## config.mk

```make
export PLATFORM = ihp-sg13g2
export DESIGN_NAME = reserved_parking_exit_flat
export DESIGN_NICKNAME = d
export VERILOG_FILES = /design/src/rtl/reserved_parking_exit_pkg.sv /design/src/rtl/reserved_parking_exit_if.sv /design/src/rtl/reserved_parking_exit_bitmap.sv /design/src/rtl/reserved_parking_exit.sv /design/src/flat_wrapper.sv
export SDC_FILE = /design/constraint.sdc
export NUM_CORES = 1
export LEC_CHECK = 0
export BUFFER_PORTS_ARGS = -buffer_cell sg13g2_buf_2
export CAP_MARGIN = 5
export CELL_PAD_IN_SITES_DETAIL_PLACEMENT = 0
export CELL_PAD_IN_SITES_GLOBAL_PLACEMENT = 1
export CORE_AREA = 22 22 110 113
export DETAILED_ROUTE_END_ITERATION = 8
export DIE_AREA = 0 0 132 135
export GPL_TIMING_DRIVEN = 0
export HOLD_SLACK_MARGIN = 0.06
export PLACE_DENSITY = 0.82
export REMOVE_ABC_BUFFERS = 1
export SLEW_MARGIN = 20
export SYNTH_ARGS = -nofsm -noshare
export SYNTH_HDL_FRONTEND = slang
export SYNTH_SLANG_ARGS = --single-unit
```

## constraint.sdc

```tcl
create_clock -name clk -period 2.4 [get_ports clk]
set_input_delay 0.36 -clock clk [delete_from_list [all_inputs] [get_ports clk]]
set_output_delay 0.36 -clock clk [all_outputs]
set_load 0.05 [all_outputs]
```

## src/rtl/reserved_parking_exit_pkg.sv

```systemverilog
// Shared definitions for the reserved-parking exit/entry controllers.
// Holds the slot-count define, result codes, FSM state encoding and the
// flat-number range check so every consumer decodes the same values.
`ifndef PARKING_SLOTS
`define PARKING_SLOTS 8
`endif

package reserved_parking_exit_pkg;

    localparam logic [2:0] ERR_OK      = 3'd0;
    localparam logic [2:0] ERR_INVALID = 3'd1;
    localparam logic [2:0] ERR_AUTH    = 3'd2;
    localparam logic [2:0] ERR_EMPTY   = 3'd3;
    localparam logic [2:0] ERR_TIMEOUT = 3'd4;

    typedef enum logic [2:0] {
        ST_IDLE      = 3'd0,
        ST_CHECK     = 3'd1,
        ST_OPEN      = 3'd2,
        ST_WAIT_PASS = 3'd3,
        ST_RELEASE   = 3'd4,
        ST_REJECT    = 3'd5
    } state_e;

    // Flats are numbered 1..n+1; anything else addresses no slot.
    function automatic bit flat_ok(input int flat, input int n);
        return (flat >= 1) && (flat <= n + 1);
    endfunction

endpackage

```

## src/rtl/reserved_parking_exit_if.sv

```systemverilog
// Resident/entry-side signal bundle for the reserved-parking exit block.
// master: requester side (drives requests, sensor, entry set).
// slave : the exit controller (drives status, gate, result, bitmap view).
interface reserved_parking_exit_if #(
    parameter int N = `PARKING_SLOTS
);
    localparam int FLAT_W = $clog2(N) + 1;

    logic              exit_req;
    logic              pwd_flag;
    logic [FLAT_W-1:0] flat_number;
    logic              vehicle_passed;
    logic              entry_set;
    logic [FLAT_W-1:0] entry_flat;
    logic              busy;
    logic              gate_open;
    logic              exit_done;
    logic [2:0]        err_code;
    logic [N:0]        occupancy;
    logic [FLAT_W-1:0] free_count;

    modport master (
        output exit_req, pwd_flag, flat_number, vehicle_passed, entry_set, entry_flat,
        input  busy, gate_open, exit_done, err_code, occupancy, free_count
    );

    modport slave (
        input  exit_req, pwd_flag, flat_number, vehicle_passed, entry_set, entry_flat,
        output busy, gate_open, exit_done, err_code, occupancy, free_count
    );
endinterface

```

## src/rtl/reserved_parking_exit_bitmap.sv

```systemverilog
// Reserved-slot occupancy register.
// Ports: clk/rst_n; set_en_i/set_flat_i (entry side), clr_en_i/clr_flat_i
// (exit release); occupancy_o (bit k = flat k+1), free_count_o (zero count).
// Out-of-range flats are ignored; a set and clear on the same bit leave it set.
module reserved_slot_bitmap
    import reserved_parking_exit_pkg::*;
#(
    parameter int N = `PARKING_SLOTS
) (
    input  logic                          clk,
    input  logic                          rst_n,
    input  logic                          set_en_i,
    input  logic [$clog2(N):0]            set_flat_i,
    input  logic                          clr_en_i,
    input  logic [$clog2(N):0]            clr_flat_i,
    output logic [N:0]                    occupancy_o,
    output logic [$clog2(N):0]            free_count_o
);
    localparam int FLAT_W = $clog2(N) + 1;
    localparam int NS     = N + 1;

    logic [NS-1:0]     occ_q, occ_d;
    logic [FLAT_W-1:0] free_q, free_d;
    logic [FLAT_W:0]   set_idx, clr_idx;
    logic              set_ok, clr_ok;

    // One extra bit so flat 0 cannot wrap into a valid index.
    assign set_idx = {1'b0, set_flat_i} - (FLAT_W+1)'(1);
    assign clr_idx = {1'b0, clr_flat_i} - (FLAT_W+1)'(1);
    assign set_ok  = set_en_i && flat_ok(int'(set_flat_i), N);
    assign clr_ok  = clr_en_i && flat_ok(int'(clr_flat_i), N);

    always_comb begin
        occ_d  = occ_q;
        free_d = '0;
        for (int k = 0; k < NS; k++) begin
            if (clr_ok && clr_idx == (FLAT_W+1)'(k)) occ_d[k] = 1'b0;
            // Applied after the clear so an entry arriving on release wins.
            if (set_ok && set_idx == (FLAT_W+1)'(k)) occ_d[k] = 1'b1;
        end
        for (int k = 0; k < NS; k++) begin
            if (!occ_d[k]) free_d = free_d + FLAT_W'(1);
        end
    end

    always_ff @(posedge clk or negedge rst_n) begin
        if (!rst_n) begin
            occ_q  <= '0;
            free_q <= FLAT_W'(NS);
        end else begin
            occ_q  <= occ_d;
            free_q <= free_d;
        end
    end

    assign occupancy_o  = occ_q;
    assign free_count_o = free_q;
endmodule

```

## src/rtl/reserved_parking_exit.sv

```systemverilog
// Exit-side controller for reserved parking: validates a resident's exit
// request, opens the gate, waits for the vehicle sensor (with timeout) and
// releases the flat's slot in the shared occupancy bitmap.
// Ports: clk, rst_n (async, active-low); bus (slave modport) carrying the
// request/sensor/entry inputs and busy/gate/result/occupancy outputs.
//
// state        | meaning
// -------------+---------------------------------------------------------
// ST_IDLE      | waiting for exit_req; latches flat and password flag
// ST_CHECK     | range, password and occupancy checks (one cycle)
// ST_OPEN      | gate driven, timer cleared
// ST_WAIT_PASS | gate driven, timer counting, waiting for vehicle_passed
// ST_RELEASE   | clear slot, report OK
// ST_REJECT    | report the latched failure code, gate stays closed
module reserved_parking_exit
    import reserved_parking_exit_pkg::*;
#(
    parameter int N           = `PARKING_SLOTS,
    parameter int GATE_CYCLES = 16
) (
    input  logic                   clk,
    input  logic                   rst_n,
    reserved_parking_exit_if.slave bus
);
    localparam int FLAT_W = $clog2(N) + 1;
    localparam int NS     = N + 1;
    localparam int TW     = $clog2(GATE_CYCLES);

    state_e            state_q, state_d;
    logic [FLAT_W-1:0] flat_q, flat_d;
    logic              pwd_q, pwd_d;
    logic [2:0]        rej_q, rej_d;
    logic [TW-1:0]     timer_q, timer_d;
    logic              exit_done_q, exit_done_d;
    logic [2:0]        err_q, err_d;
    logic [NS-1:0]     occ;
    logic [FLAT_W-1:0] free_cnt;
    logic [FLAT_W:0]   flat_idx;
    logic              flat_valid;
    logic              slot_occ;

    assign flat_idx   = {1'b0, flat_q} - (FLAT_W+1)'(1);
    assign flat_valid = flat_ok(int'(flat_q), N);

    always_comb begin
        slot_occ = 1'b0;
        for (int k = 0; k < NS; k++) begin
            if (flat_valid && flat_idx == (FLAT_W+1)'(k)) slot_occ = occ[k];
        end
    end

    always_ff @(posedge clk or negedge rst_n) begin
        if (!rst_n) begin
            state_q <= ST_IDLE;
            flat_q  <= '0;
            pwd_q   <= 1'b0;
            rej_q   <= ERR_OK;
            timer_q <= '0;
        end else begin
            state_q <= state_d;
            flat_q  <= flat_d;
            pwd_q   <= pwd_d;
            rej_q   <= rej_d;
            timer_q <= timer_d;
        end
    end

    always_comb begin
        state_d = state_q;
        flat_d  = flat_q;
        pwd_d   = pwd_q;
        rej_d   = rej_q;
        timer_d = timer_q;
        case (state_q)
            ST_IDLE: begin
                if (bus.exit_req) begin
                    flat_d  = bus.flat_number;
                    pwd_d   = bus.pwd_flag;
                    state_d = ST_CHECK;
                end
            end
            ST_CHECK: begin
                if (!flat_valid) begin
                    rej_d   = ERR_INVALID;
                    state_d = ST_REJECT;
                end else if (!pwd_q) begin
                    rej_d   = ERR_AUTH;
                    state_d = ST_REJECT;
                end else if (!slot_occ) begin
                    rej_d   = ERR_EMPTY;
                    state_d = ST_REJECT;
                end else begin
                    state_d = ST_OPEN;
                end
            end
            ST_OPEN: begin
                timer_d = '0;
                state_d = ST_WAIT_PASS;
            end
            ST_WAIT_PASS: begin
                timer_d = timer_q + TW'(1);
                // Pass is checked first so it wins on the timeout cycle.
                if (bus.vehicle_passed)                    state_d = ST_RELEASE;
                else if (timer_d == TW'(GATE_CYCLES - 1))  state_d = ST_IDLE;
            end
            ST_RELEASE: state_d = ST_IDLE;
            ST_REJECT:  state_d = ST_IDLE;
            default:    state_d = ST_IDLE;
        endcase
    end

    // Result is registered so it appears together with the bitmap update.
    always_comb begin
        exit_done_d = 1'b0;
        err_d       = err_q;
        case (state_q)
            ST_REJECT: begin
                exit_done_d = 1'b1;
                err_d       = rej_q;
            end
            ST_RELEASE: begin
                exit_done_d = 1'b1;
                err_d       = ERR_OK;
            end
            ST_WAIT_PASS: begin
                if (!bus.vehicle_passed && timer_d == TW'(GATE_CYCLES - 1)) begin
                    exit_done_d = 1'b1;
                    err_d       = ERR_TIMEOUT;
                end
            end
            default: ;
        endcase
    end

    always_ff @(posedge clk or negedge rst_n) begin
        if (!rst_n) begin
            exit_done_q <= 1'b0;
            err_q       <= ERR_OK;
        end else begin
            exit_done_q <= exit_done_d;
            err_q       <= err_d;
        end
    end

    reserved_slot_bitmap #(.N(N)) u_bitmap (
        .clk          (clk),
        .rst_n        (rst_n),
        .set_en_i     (bus.entry_set),
        .set_flat_i   (bus.entry_flat),
        .clr_en_i     (state_q == ST_RELEASE),
        .clr_flat_i   (flat_q),
        .occupancy_o  (occ),
        .free_count_o (free_cnt)
    );

    assign bus.busy       = (state_q != ST_IDLE);
    assign bus.gate_open  = (state_q == ST_OPEN) || (state_q == ST_WAIT_PASS);
    assign bus.exit_done  = exit_done_q;
    assign bus.err_code   = err_q;
    assign bus.occupancy  = occ;
    assign bus.free_count = free_cnt;
endmodule

```

## src/flat_wrapper.sv

```systemverilog
// flat-port wrapper written by rule: the top's interface ports become plain ports
module reserved_parking_exit_flat import reserved_parking_exit_pkg::*;
#(
    parameter int N           = `PARKING_SLOTS,
    parameter int GATE_CYCLES = 16
)
  (clk, rst_n, bus_exit_req, bus_pwd_flag, bus_flat_number, bus_vehicle_passed, bus_entry_set, bus_entry_flat, bus_busy, bus_gate_open, bus_exit_done, bus_err_code, bus_occupancy, bus_free_count);
  reserved_parking_exit_if #(.N(N)) bus_i ();
  input  logic clk;
  input  logic rst_n;
  input wire logic [$bits(bus_i.exit_req)-1:0] bus_exit_req;
  input wire logic [$bits(bus_i.pwd_flag)-1:0] bus_pwd_flag;
  input wire logic [$bits(bus_i.flat_number)-1:0] bus_flat_number;
  input wire logic [$bits(bus_i.vehicle_passed)-1:0] bus_vehicle_passed;
  input wire logic [$bits(bus_i.entry_set)-1:0] bus_entry_set;
  input wire logic [$bits(bus_i.entry_flat)-1:0] bus_entry_flat;
  output wire logic [$bits(bus_i.busy)-1:0] bus_busy;
  output wire logic [$bits(bus_i.gate_open)-1:0] bus_gate_open;
  output wire logic [$bits(bus_i.exit_done)-1:0] bus_exit_done;
  output wire logic [$bits(bus_i.err_code)-1:0] bus_err_code;
  output wire logic [$bits(bus_i.occupancy)-1:0] bus_occupancy;
  output wire logic [$bits(bus_i.free_count)-1:0] bus_free_count;
  assign bus_i.exit_req = bus_exit_req;
  assign bus_i.pwd_flag = bus_pwd_flag;
  assign bus_i.flat_number = bus_flat_number;
  assign bus_i.vehicle_passed = bus_vehicle_passed;
  assign bus_i.entry_set = bus_entry_set;
  assign bus_i.entry_flat = bus_entry_flat;
  assign bus_busy = bus_i.busy;
  assign bus_gate_open = bus_i.gate_open;
  assign bus_exit_done = bus_i.exit_done;
  assign bus_err_code = bus_i.err_code;
  assign bus_occupancy = bus_i.occupancy;
  assign bus_free_count = bus_i.free_count;
  reserved_parking_exit #(.N(N), .GATE_CYCLES(GATE_CYCLES)) u_core (.clk(clk), .rst_n(rst_n), .bus(bus_i));
endmodule
```

==> results of run 1 <==
## cell usage after synthesis, types with 2 or more instances
master / count / area, sq um
xor2_1: 2 / 29.0
nor2b_2: 2 / 25.4
nand3_1: 13 / 118
a21o_1: 5 / 63.5
a22oi_1: 12 / 130
inv_1: 25 / 136
mux2_1: 8 / 145
and3_1: 3 / 38.1
nor2_1: 10 / 72.6
and4_1: 2 / 29.0
nand2b_1: 5 / 45.4
xnor2_1: 9 / 131
a21oi_1: 7 / 63.5
nor3_1: 7 / 63.5
nor2b_1: 8 / 72.6
dfrbpq_1: 31 / 1520
buf_1: 3 / 21.8
buf_8: 3 / 70.8
nand2_1: 16 / 116
nand4_1: 10 / 109
o21ai_1: 22 / 200
and2_1: 6 / 54.4
or2_1: 3 / 27.2
## worst paths after layout
path,end,depth (start not counted),from
setup / recovery,u_core.u_bitmap.free_count_o[2]$_DFF_PN0_,14,u_core.state_q[0]$_DFFE_PN0P_
hold / removal,u_core.state_q[1]$_DFFE_PN0P_,1,u_core.state_q[2]$_DFFE_PN0P_
setup reg to reg,u_core.u_bitmap.free_count_o[2]$_DFF_PN0_,14,u_core.state_q[0]$_DFFE_PN0P_
hold reg to reg,u_core.state_q[1]$_DFFE_PN0P_,1,u_core.state_q[2]$_DFFE_PN0P_
max in group asynchronous,u_core.rej_q[0]$_DFFE_PN0P_,3,rst_n
min in group asynchronous,u_core.u_bitmap.free_count_o[3]$_DFF_PN1_,2,rst_n
## kinds of logic after synthesis
| group | share of synthesized area (%) |
|---|---|
| simple gates | 25.0 |
| compound gates | 14.3 |
| buf+inv | 7.00 |
| flops | 44.7 |
| xor+xnor | 4.70 |
| mux | 4.28 |
## registers in the layout, indices dropped and copies added, names as in the netlist
name,count
u_core.u_bitmap.free_count_o,4
u_core.bus.exit_done,1
u_core.u_bitmap.occupancy_o,9
u_core.state_q,3
u_core.pwd_q,1
u_core.timer_q,4
u_core.bus.err_code,3
u_core.flat_q,4
u_core.rej_q,2
## stage by stage
| step | instances | hold WS (ns) | setup TNS [ns] |
|---|---|---|---|
| floorplan | 214 | 0.254 | 0 |
| global route | 274 | 0.297 | -0.00370 |
| finish | 274 | 0.274 | 0 |
| CTS | 268 | 0.276 | 0 |
| global placement | 246 | 0.272 | 0 |
| detailed placement | 258 | 0.275 | 0 |
## area by class of cell
cell class | count | area share [%]
clock inverters | 1 | 0.141
multi-input cells | 158 | 42.6
flip-flops and latches | 31 | 39.4
clock buffers | 9 | 3.39
repair buffers | 50 | 10.9
inverters | 25 | 3.53
## routing by layer
metal	global-route usage (%)	up-vias	part of all wire (%)
Metal1	-	900	-
Metal2	14.8	760	54
Metal3	8.30	37	44
Metal4	0	0	2.5
Metal5	0	-	0
## power breakdown
group / internal (mW) / switching (mW) / total [mW]
Sequential: 1.03 / 0.117 / 1.15
Combinational: 0.614 / 0.853 / 1.47
Clock: 0.138 / 0.125 / 0.263
Total: 1.78 / 1.10 / 2.88
## worst reg2reg max path: cells and delay by family (launching register included)
family	cells	stage delay [ns]
flops	1	0.20
xor+xnor	2	0.28
simple gates	4	0.58
compound gates	4	0.44
buf+inv	4	0.59
## what timing repair did
action	in CTS	in global routing
resized for setup	0	0
hold endpoints to repair	0	0
setup endpoints to repair	0	3
setup buffers	0	6
==> results.cfg, run 1 <==
[outcome]
status = finished, final reports clean

[worst_setup_path]
crit_slowest_cell = dfrbpq_1
worst_path_cell_trace = buf_1, nor2_2, buf_1, buf_1, and4_1, o21ai_1, buf_1, o21ai_1, a21oi_1, o21ai_1, nand4_1, xnor2_1, nand3_1, xnor2_1
max_stage_delay_ns = 0.20
critical_path_class = reg2reg
rrSetupSlack_ns = 0.20
critical_path_arrival_ns = 2.30
timing.critical_path.to_type = register
setup.worst_path.start_class = register
worstPathMaxFanout = 8
critical_path_data_required_time_ns = 2.50
critPathMostFrequentCell = buf_1
top_delay_family_on_crit_path = buffers and inverters
worstPathBufferInverterCount = 4

[synthesis]
synth.yosys.warnings = 1
postSynth.topFlopCell = dfrbpq_1
netlist_area_sq_um = 3390
gate_count_post_synth = 221
yosysUniqueCellTypes = 32
syn-mean-instance-area_sq_um = 15.4
synth_seq_area_share_pct = 44.7
register_bit_total_from_synthesis = 31

[floorplanning]
floorplan.initialDensity_pct = 44.5
coreArea_sq_um = 7640
taps = 0
core.rowCount = 23
die_width_um = 132
io_pins = 33
fp.dieArea_sq_um = 17800
die_extent_in_y_um = 135

[clocking]
clkLatencyLatePin_ns = 0.23
cts_made_buffers = 9
cts_root_buffer = buf_4
cts_tree = built
max-clock-path-buffers = 2
cts_htree_levels = 3
post_cts_hold_buffer_count = 0
clock-sinks = 31
clk_transition_reported_paths_ns = 0.04

[timing]
timing_max_transition_violations_final = 0
drv_fanout = 0
fin_crit_sh_pct = 91.8
finalClockSkew_ns = 0.00985
setup_viol_count_final = 0
achievable-frequency_ghz = 0.454
timing.final.ws_setup_ns = 0.197
timing.slew.headroom_pct = 88.8
number_of_hold_violations_in_the_final_report = 0
timing.final.crit_period_ns = 2.20
worstMarginPinSlew_ns = 0.280

[cells_and_area]
postLayoutCoreUtil_pct = 50.4
total_of_fill_cells_in_the_finished_design = 474
finalNetCount = 289
layout-drive-gt1-share_pct = 17.5
layout_common_cells = 32 x buf_2, 31 x dfrbpq_1, 26 x inv_1
seq_area_sq_um = 1520
multiInputGateArea_sq_um = 1640
design_area_sq_um = 3850
synthToLayoutAreaGrowth_pct = 13.4
antennaDiodeCount = 0
layout.cells.most_common = buf_2

[drt]
via_count = 1697
drt-total-wl_um = 6710
ant_nets = 0
routedLengthmetal2_um = 3590
wl_metal3_um = 2940
post_drt_wl_per_cell_um = 24.5
remaining_drc_errors = 0
dr.first_iter.drc_count = 95
drtPass1Iterations = 4
route.metal4.wl_um = 167
routed_via_density = 6.19

[power]
total_power_mw = 2.88
total_leakage_power_nw = 251
total_power_density_per_cell_area_nw_per_um2 = 747
vdd_drop_max_v = 0.00631

[place]
buffers_added_on_ports = 32
globalplace.congestion = 0.497
placed_area_sq_um = 3670
detailed_place_hpwl_um = 5170
dp_worst_setup_slack_ns = 0.0844

[global_route]
global_route.usage.total_pct = 5.54
grt_start_max_net_pins = 9
grt_first_pass_wirelength_um = 10700
global_route.overflow_total = 0
number_of_antenna_violations_at_the_first_check_in_global_routing = 0
vias_in_the_first_global_route = 1719

[job]
drv_cap = 0

[worst_hold_path]
min-delay-path-class = reg2reg
No activity file was read; power rests on OpenSTA's default activity.
==> inputs of run 2 (changes only) <==
Settings changed: MAX_ROUTING_LAYER set to Metal4.
==> run 2 against run 1 <==
- count of clock-buffer cells in the layout did not move
- non-clock buffer count unchanged
- largest power group unchanged
- critical endpoint unchanged
- combinational power about the same
==> results.cfg, run 2 (synthesis results as in run 1) <==
[cells_and_area]
flip_flop_count_of_the_largest_register_after_layout = 9
finalNetCount = 289
design_area_sq_um = 3850
synthToLayoutAreaGrowth_pct = 13.4
layout_common_cells = 32 x buf_2, 31 x dfrbpq_1, 26 x inv_1
layout-drive-gt1-share_pct = 17.5
antennaDiodeCount = 0
layout.cells.most_common = buf_2
total_of_fill_cells_in_the_finished_design = 474

[global_route]
grt_first_pass_wirelength_um = 10700
grt_start_max_net_pins = 9
global_route.overflow_total = 0
number_of_antenna_violations_at_the_first_check_in_global_routing = 0
vias_in_the_first_global_route = 1726
global_route.usage.total_pct = 7.73

[place]
placed_area_sq_um = 3670
buffers_added_on_ports = 32
globalplace.congestion = 0.613
dp_worst_setup_slack_ns = 0.0844
detailed_place_hpwl_um = 5170

[drt]
post_drt_wl_per_cell_um = 24.5
routed_via_density = 6.22
remaining_drc_errors = 0
drt-total-wl_um = 6710
drtPass1Iterations = 4
ant_nets = 0
dr.first_iter.drc_count = 103
via_count = 1704

[outcome]
status = finished, final reports clean

[worst_setup_path]
critical_path_data_required_time_ns = 2.50
rr_startpoint = u_core.state_q[0]$_DFFE_PN0P_
crit_slowest_cell = dfrbpq_1
startpoint = u_core.state_q[0]$_DFFE_PN0P_
setup.worst_path.start_class = register
critical_path_class = reg2reg
timing.critical_path.to_type = register
critical_path_arrival_ns = 2.30
worstPathMaxFanout = 8
max_stage_delay_ns = 0.20
worst_path_cell_trace = buf_1, nor2_2, buf_1, buf_1, nand3_1, a22oi_1, buf_1, xnor2_1, xnor2_1, xor2_1, xnor2_1, a21o_2, nand3_1, xnor2_1

[floorplanning]
core.rowCount = 23
coreArea_sq_um = 7640
floorplan.initialDensity_pct = 44.5
taps = 0
io_pins = 33
die_width_um = 132
fp.dieArea_sq_um = 17800
die_extent_in_y_um = 135

[worst_hold_path]
min-delay-path-class = reg2reg
worst_hold_startpoint = u_core.state_q[2]$_DFFE_PN0P_

[clocking]
cts_root_buffer = buf_4
post_cts_hold_buffer_count = 0
clock-sinks = 31
clk_transition_reported_paths_ns = 0.04
cts_htree_levels = 3
cts-resized-gates = 0
max-clock-path-buffers = 2
cts_tree = built
cts_made_buffers = 9
clkLatencyLatePin_ns = 0.22

[timing]
drv_fanout = 0
finalClockSkew_ns = 0.00818
timing.final.ws_setup_ns = 0.197
timing_max_transition_violations_final = 0
achievable-frequency_ghz = 0.454
number_of_hold_violations_in_the_final_report = 0
timing.slew.headroom_pct = 88.4
final.setup.tns_ns = 0
fin_crit_sh_pct = 91.8
worstMarginPinSlew_ns = 0.291
setup_viol_count_final = 0
timing.final.crit_period_ns = 2.20

[power]
total_leakage_power_nw = 251
total_power_mw = 2.88
vdd_drop_max_v = 0.00631
total_power_density_per_cell_area_nw_per_um2 = 747

[job]
drv_cap = 0
-- run 2: worst paths after layout --
path | to | slack (ns) | cells past startpoint
min in group asynchronous | u_core.u_bitmap.free_count_o[3]$_DFF_PN1_ | 0.48 | 2
worst min register to register | u_core.state_q[1]$_DFFE_PN0P_ | 0.28 | 1
worst min-delay path | u_core.state_q[1]$_DFFE_PN0P_ | 0.28 | 1
worst max-delay path | u_core.u_bitmap.free_count_o[2]$_DFF_PN0_ | 0.20 | 14
max in group asynchronous | u_core.u_bitmap.occupancy_o[1]$_DFF_PN0_ | 1.57 | 3
worst max register to register | u_core.u_bitmap.free_count_o[2]$_DFF_PN0_ | 0.20 | 14
-- run 2: report_power, final --
group | switching (mW) | internal, mW
logic | 0.854 | 0.614
clock network | 0.124 | 0.138
registers | 0.117 | 1.03
-- run 2: area by class of cell --
type / instances / area [sq um] / share of cell area, %
sequential: 31 / 1520 / 39.4
timing repair buffer: 50 / 421 / 10.9
multi-input combinational: 158 / 1640 / 42.6
clock inverter: 1 / 5.44 / 0.141
inverter: 25 / 136 / 3.53
clock buffer: 9 / 131 / 3.39
-- run 2: repair_timing --
item	4_1_cts	5_1_grt
endpoints found under the setup margin	0	3
endpoints found under the hold margin	0	0
setup buffers	0	6
-- run 2: worst max-delay path, delay by kind of cell (launching register included) --
family,cells,cell delay [ns]
buf+inv,4,0.58
xor+xnor,5,0.68
simple gates,3,0.30
flops,1,0.20
compound gates,2,0.33
-- run 2: metrics by stage --
stage / hold WS, ns / util [%] / cells
after floorplan: 0.254 / - / 214
after global placement: 0.272 / 46.9 / 246
after detailed placement: 0.275 / 48.1 / 258
after CTS: 0.276 / 49.8 / 268
after global routing: 0.297 / 50.4 / 274
final: 0.278 / 50.4 / 274
-- run 2: metal layers --
layer / vias to the layer above / wire [um] / global-route usage, %
Metal1: 898 / - / -
Metal2: 768 / 3610 / 14.5
Metal3: 38 / 2950 / 8.30
Metal4: 0 / 154 / 0.215
Metal5: - / 0 / -
==> inputs of run 3 (changes only) <==
Settings changed: GPL_ROUTABILITY_DRIVEN set to 0, RECOVER_POWER set to 100, TNS_END_PERCENT set to 5.
==> run 3 against run 2 <==
- clock skew barely moved
- total power fell by 1.2%
- critical endpoint unchanged
- largest power group unchanged
- sequential power barely moved
- fmax fell by 0.35%
==> results.cfg, run 3 (synthesis results as in run 1) <==
[timing]
worstMarginPinSlew_ns = 0.285
finalClockSkew_ns = 0.00859
achievable-frequency_ghz = 0.452
timing_max_transition_violations_final = 0
timing.final.ws_setup_ns = 0.189
hold_slack_ns = 0.278
drv_fanout = 0
timing.slew.headroom_pct = 88.7
fin_crit_sh_pct = 92.1
setup_viol_count_final = 0
number_of_hold_violations_in_the_final_report = 0
timing.final.crit_period_ns = 2.21
final.setup.tns_ns = 0

[clocking]
clk_transition_reported_paths_ns = 0.04
clock-sinks = 31
cts_tree = built
post_cts_hold_buffer_count = 0
cts_htree_levels = 3
clkLatencyLatePin_ns = 0.22
max-clock-path-buffers = 2
cts_made_buffers = 9
cts_root_buffer = buf_4
cts-resized-gates = 0

[floorplanning]
fp.dieArea_sq_um = 17800
io_pins = 33
floorplan.initialDensity_pct = 44.5
die_extent_in_y_um = 135
taps = 0
core.rowCount = 23
die_width_um = 132
coreArea_sq_um = 7640

[cells_and_area]
final-instance-count-excl-fill = 274
total_of_fill_cells_in_the_finished_design = 485
finalNetCount = 289
layout-drive-gt1-share_pct = 9.85
flip_flop_count_of_the_largest_register_after_layout = 9
synthToLayoutAreaGrowth_pct = 12.2
antennaDiodeCount = 0
postLayoutCoreUtil_pct = 49.9
layout.cells.most_common = buf_1
design_area_sq_um = 3810
layout_common_cells = 38 x buf_1, 31 x dfrbpq_1, 26 x inv_1

[worst_setup_path]
worst_path_cell_trace = buf_1, nor2_2, buf_1, buf_1, nand4_1, a21oi_1, xnor2_1, xnor2_1, xor2_1, xnor2_1, a21o_2, nand3_1, xnor2_1
worstPathMaxFanout = 8
critical_path_class = reg2reg
critPathMostFrequentCell = xnor2_1
top_delay_family_on_crit_path = XOR/XNOR gates
path_depth = 13
critical_path_data_required_time_ns = 2.50
worstPathBufferInverterCount = 3
timing.critical_path.to_type = register
setup.worst_path.start_class = register
crit_slowest_cell = dfrbpq_1
critical_path_arrival_ns = 2.31
r2r.worst_path.cells = 13
rrSetupSlack_ns = 0.19
max_stage_delay_ns = 0.20

[power]
vdd_drop_max_v = 0.00800
total_leakage_power_nw = 251
total_power_density_per_cell_area_nw_per_um2 = 746
total_power_mw = 2.84

[drt]
drt-total-wl_um = 6700
via_count = 1673
dr.first_iter.drc_count = 86
post_drt_wl_per_cell_um = 24.4
remaining_drc_errors = 0
routed_via_density = 6.11
drtPass1Iterations = 4
ant_nets = 0

[outcome]
status = finished, final reports clean

[global_route]
global_route.usage.total_pct = 7.73
grt_start_max_net_pins = 9
global_route.overflow_total = 0
grt_first_pass_wirelength_um = 10700
vias_in_the_first_global_route = 1726
number_of_antenna_violations_at_the_first_check_in_global_routing = 0

[place]
buffers_added_on_ports = 32
dp_worst_setup_slack_ns = 0.0844
placed_area_sq_um = 3670
place_inst = 258
detailed_place_hpwl_um = 5170

[worst_hold_path]
min-delay-path-class = reg2reg
instance_count_along_the_most_critical_hold_path = 1

[job]
drv_cap = 0
-- run 3: layout make-up --
| type | count | area, sq um | share of cell area (%) |
|---|---|---|---|
| repair buffers | 50 | 385 | 10.1 |
| multi-input cells | 158 | 1630 | 42.9 |
| inverters | 25 | 136 | 3.57 |
| clock buffers | 9 | 131 | 3.43 |
| flip-flops and latches | 31 | 1520 | 39.9 |
| clock inverters | 1 | 5.44 | 0.143 |
-- run 3: worst register-to-register path, stage by stage (launching register included) --
cell      delay [ns]
dfrbpq_1        0.20
buf_1           0.16
nor2_2          0.08
buf_1           0.12
buf_1           0.18
nand4_1         0.15
a21oi_1         0.20
xnor2_1         0.14
xnor2_1         0.14
xor2_1          0.18
xnor2_1         0.17
a21o_2          0.16
nand3_1         0.11
xnor2_1         0.11
-- run 3: power by group --
part | internal (mW) | switching, mW | total, mW
Combinational | 0.583 | 0.851 | 1.43
Sequential | 1.03 | 0.117 | 1.15
Clock | 0.138 | 0.124 | 0.262
-- run 3: per-layer routing --
| layer | wire length (um) | up-vias | GRT usage (%) | share of wire, % |
|---|---|---|---|---|
| Metal1 | - | 901 | - | - |
| Metal2 | 3640 | 748 | 14.5 | 54 |
| Metal3 | 2930 | 24 | 8.30 | 44 |
| Metal4 | 121 | 0 | 0.215 | 1.8 |
| Metal5 | 0 | - | - | 0 |
-- run 3: worst paths after layout --
| path | start | to |
|---|---|---|
| worst max-delay path | u_core.state_q[0]$_DFFE_PN0P_ | u_core.u_bitmap.free_count_o[2]$_DFF_PN0_ |
| worst min-delay path | u_core.state_q[2]$_DFFE_PN0P_ | u_core.state_q[1]$_DFFE_PN0P_ |
| worst max register to register | u_core.state_q[0]$_DFFE_PN0P_ | u_core.u_bitmap.free_count_o[2]$_DFF_PN0_ |
| worst min register to register | u_core.state_q[2]$_DFFE_PN0P_ | u_core.state_q[1]$_DFFE_PN0P_ |
| max in group asynchronous | rst_n | u_core.rej_q[0]$_DFFE_PN0P_ |
| min in group asynchronous | rst_n | u_core.u_bitmap.free_count_o[3]$_DFF_PN1_ |
-- run 3: what timing repair did --
item / in CTS / in global routing
endpoints found under the setup margin: 0 / 3
setup buffers: 0 / 6
hold endpoints to repair: 0 / 0
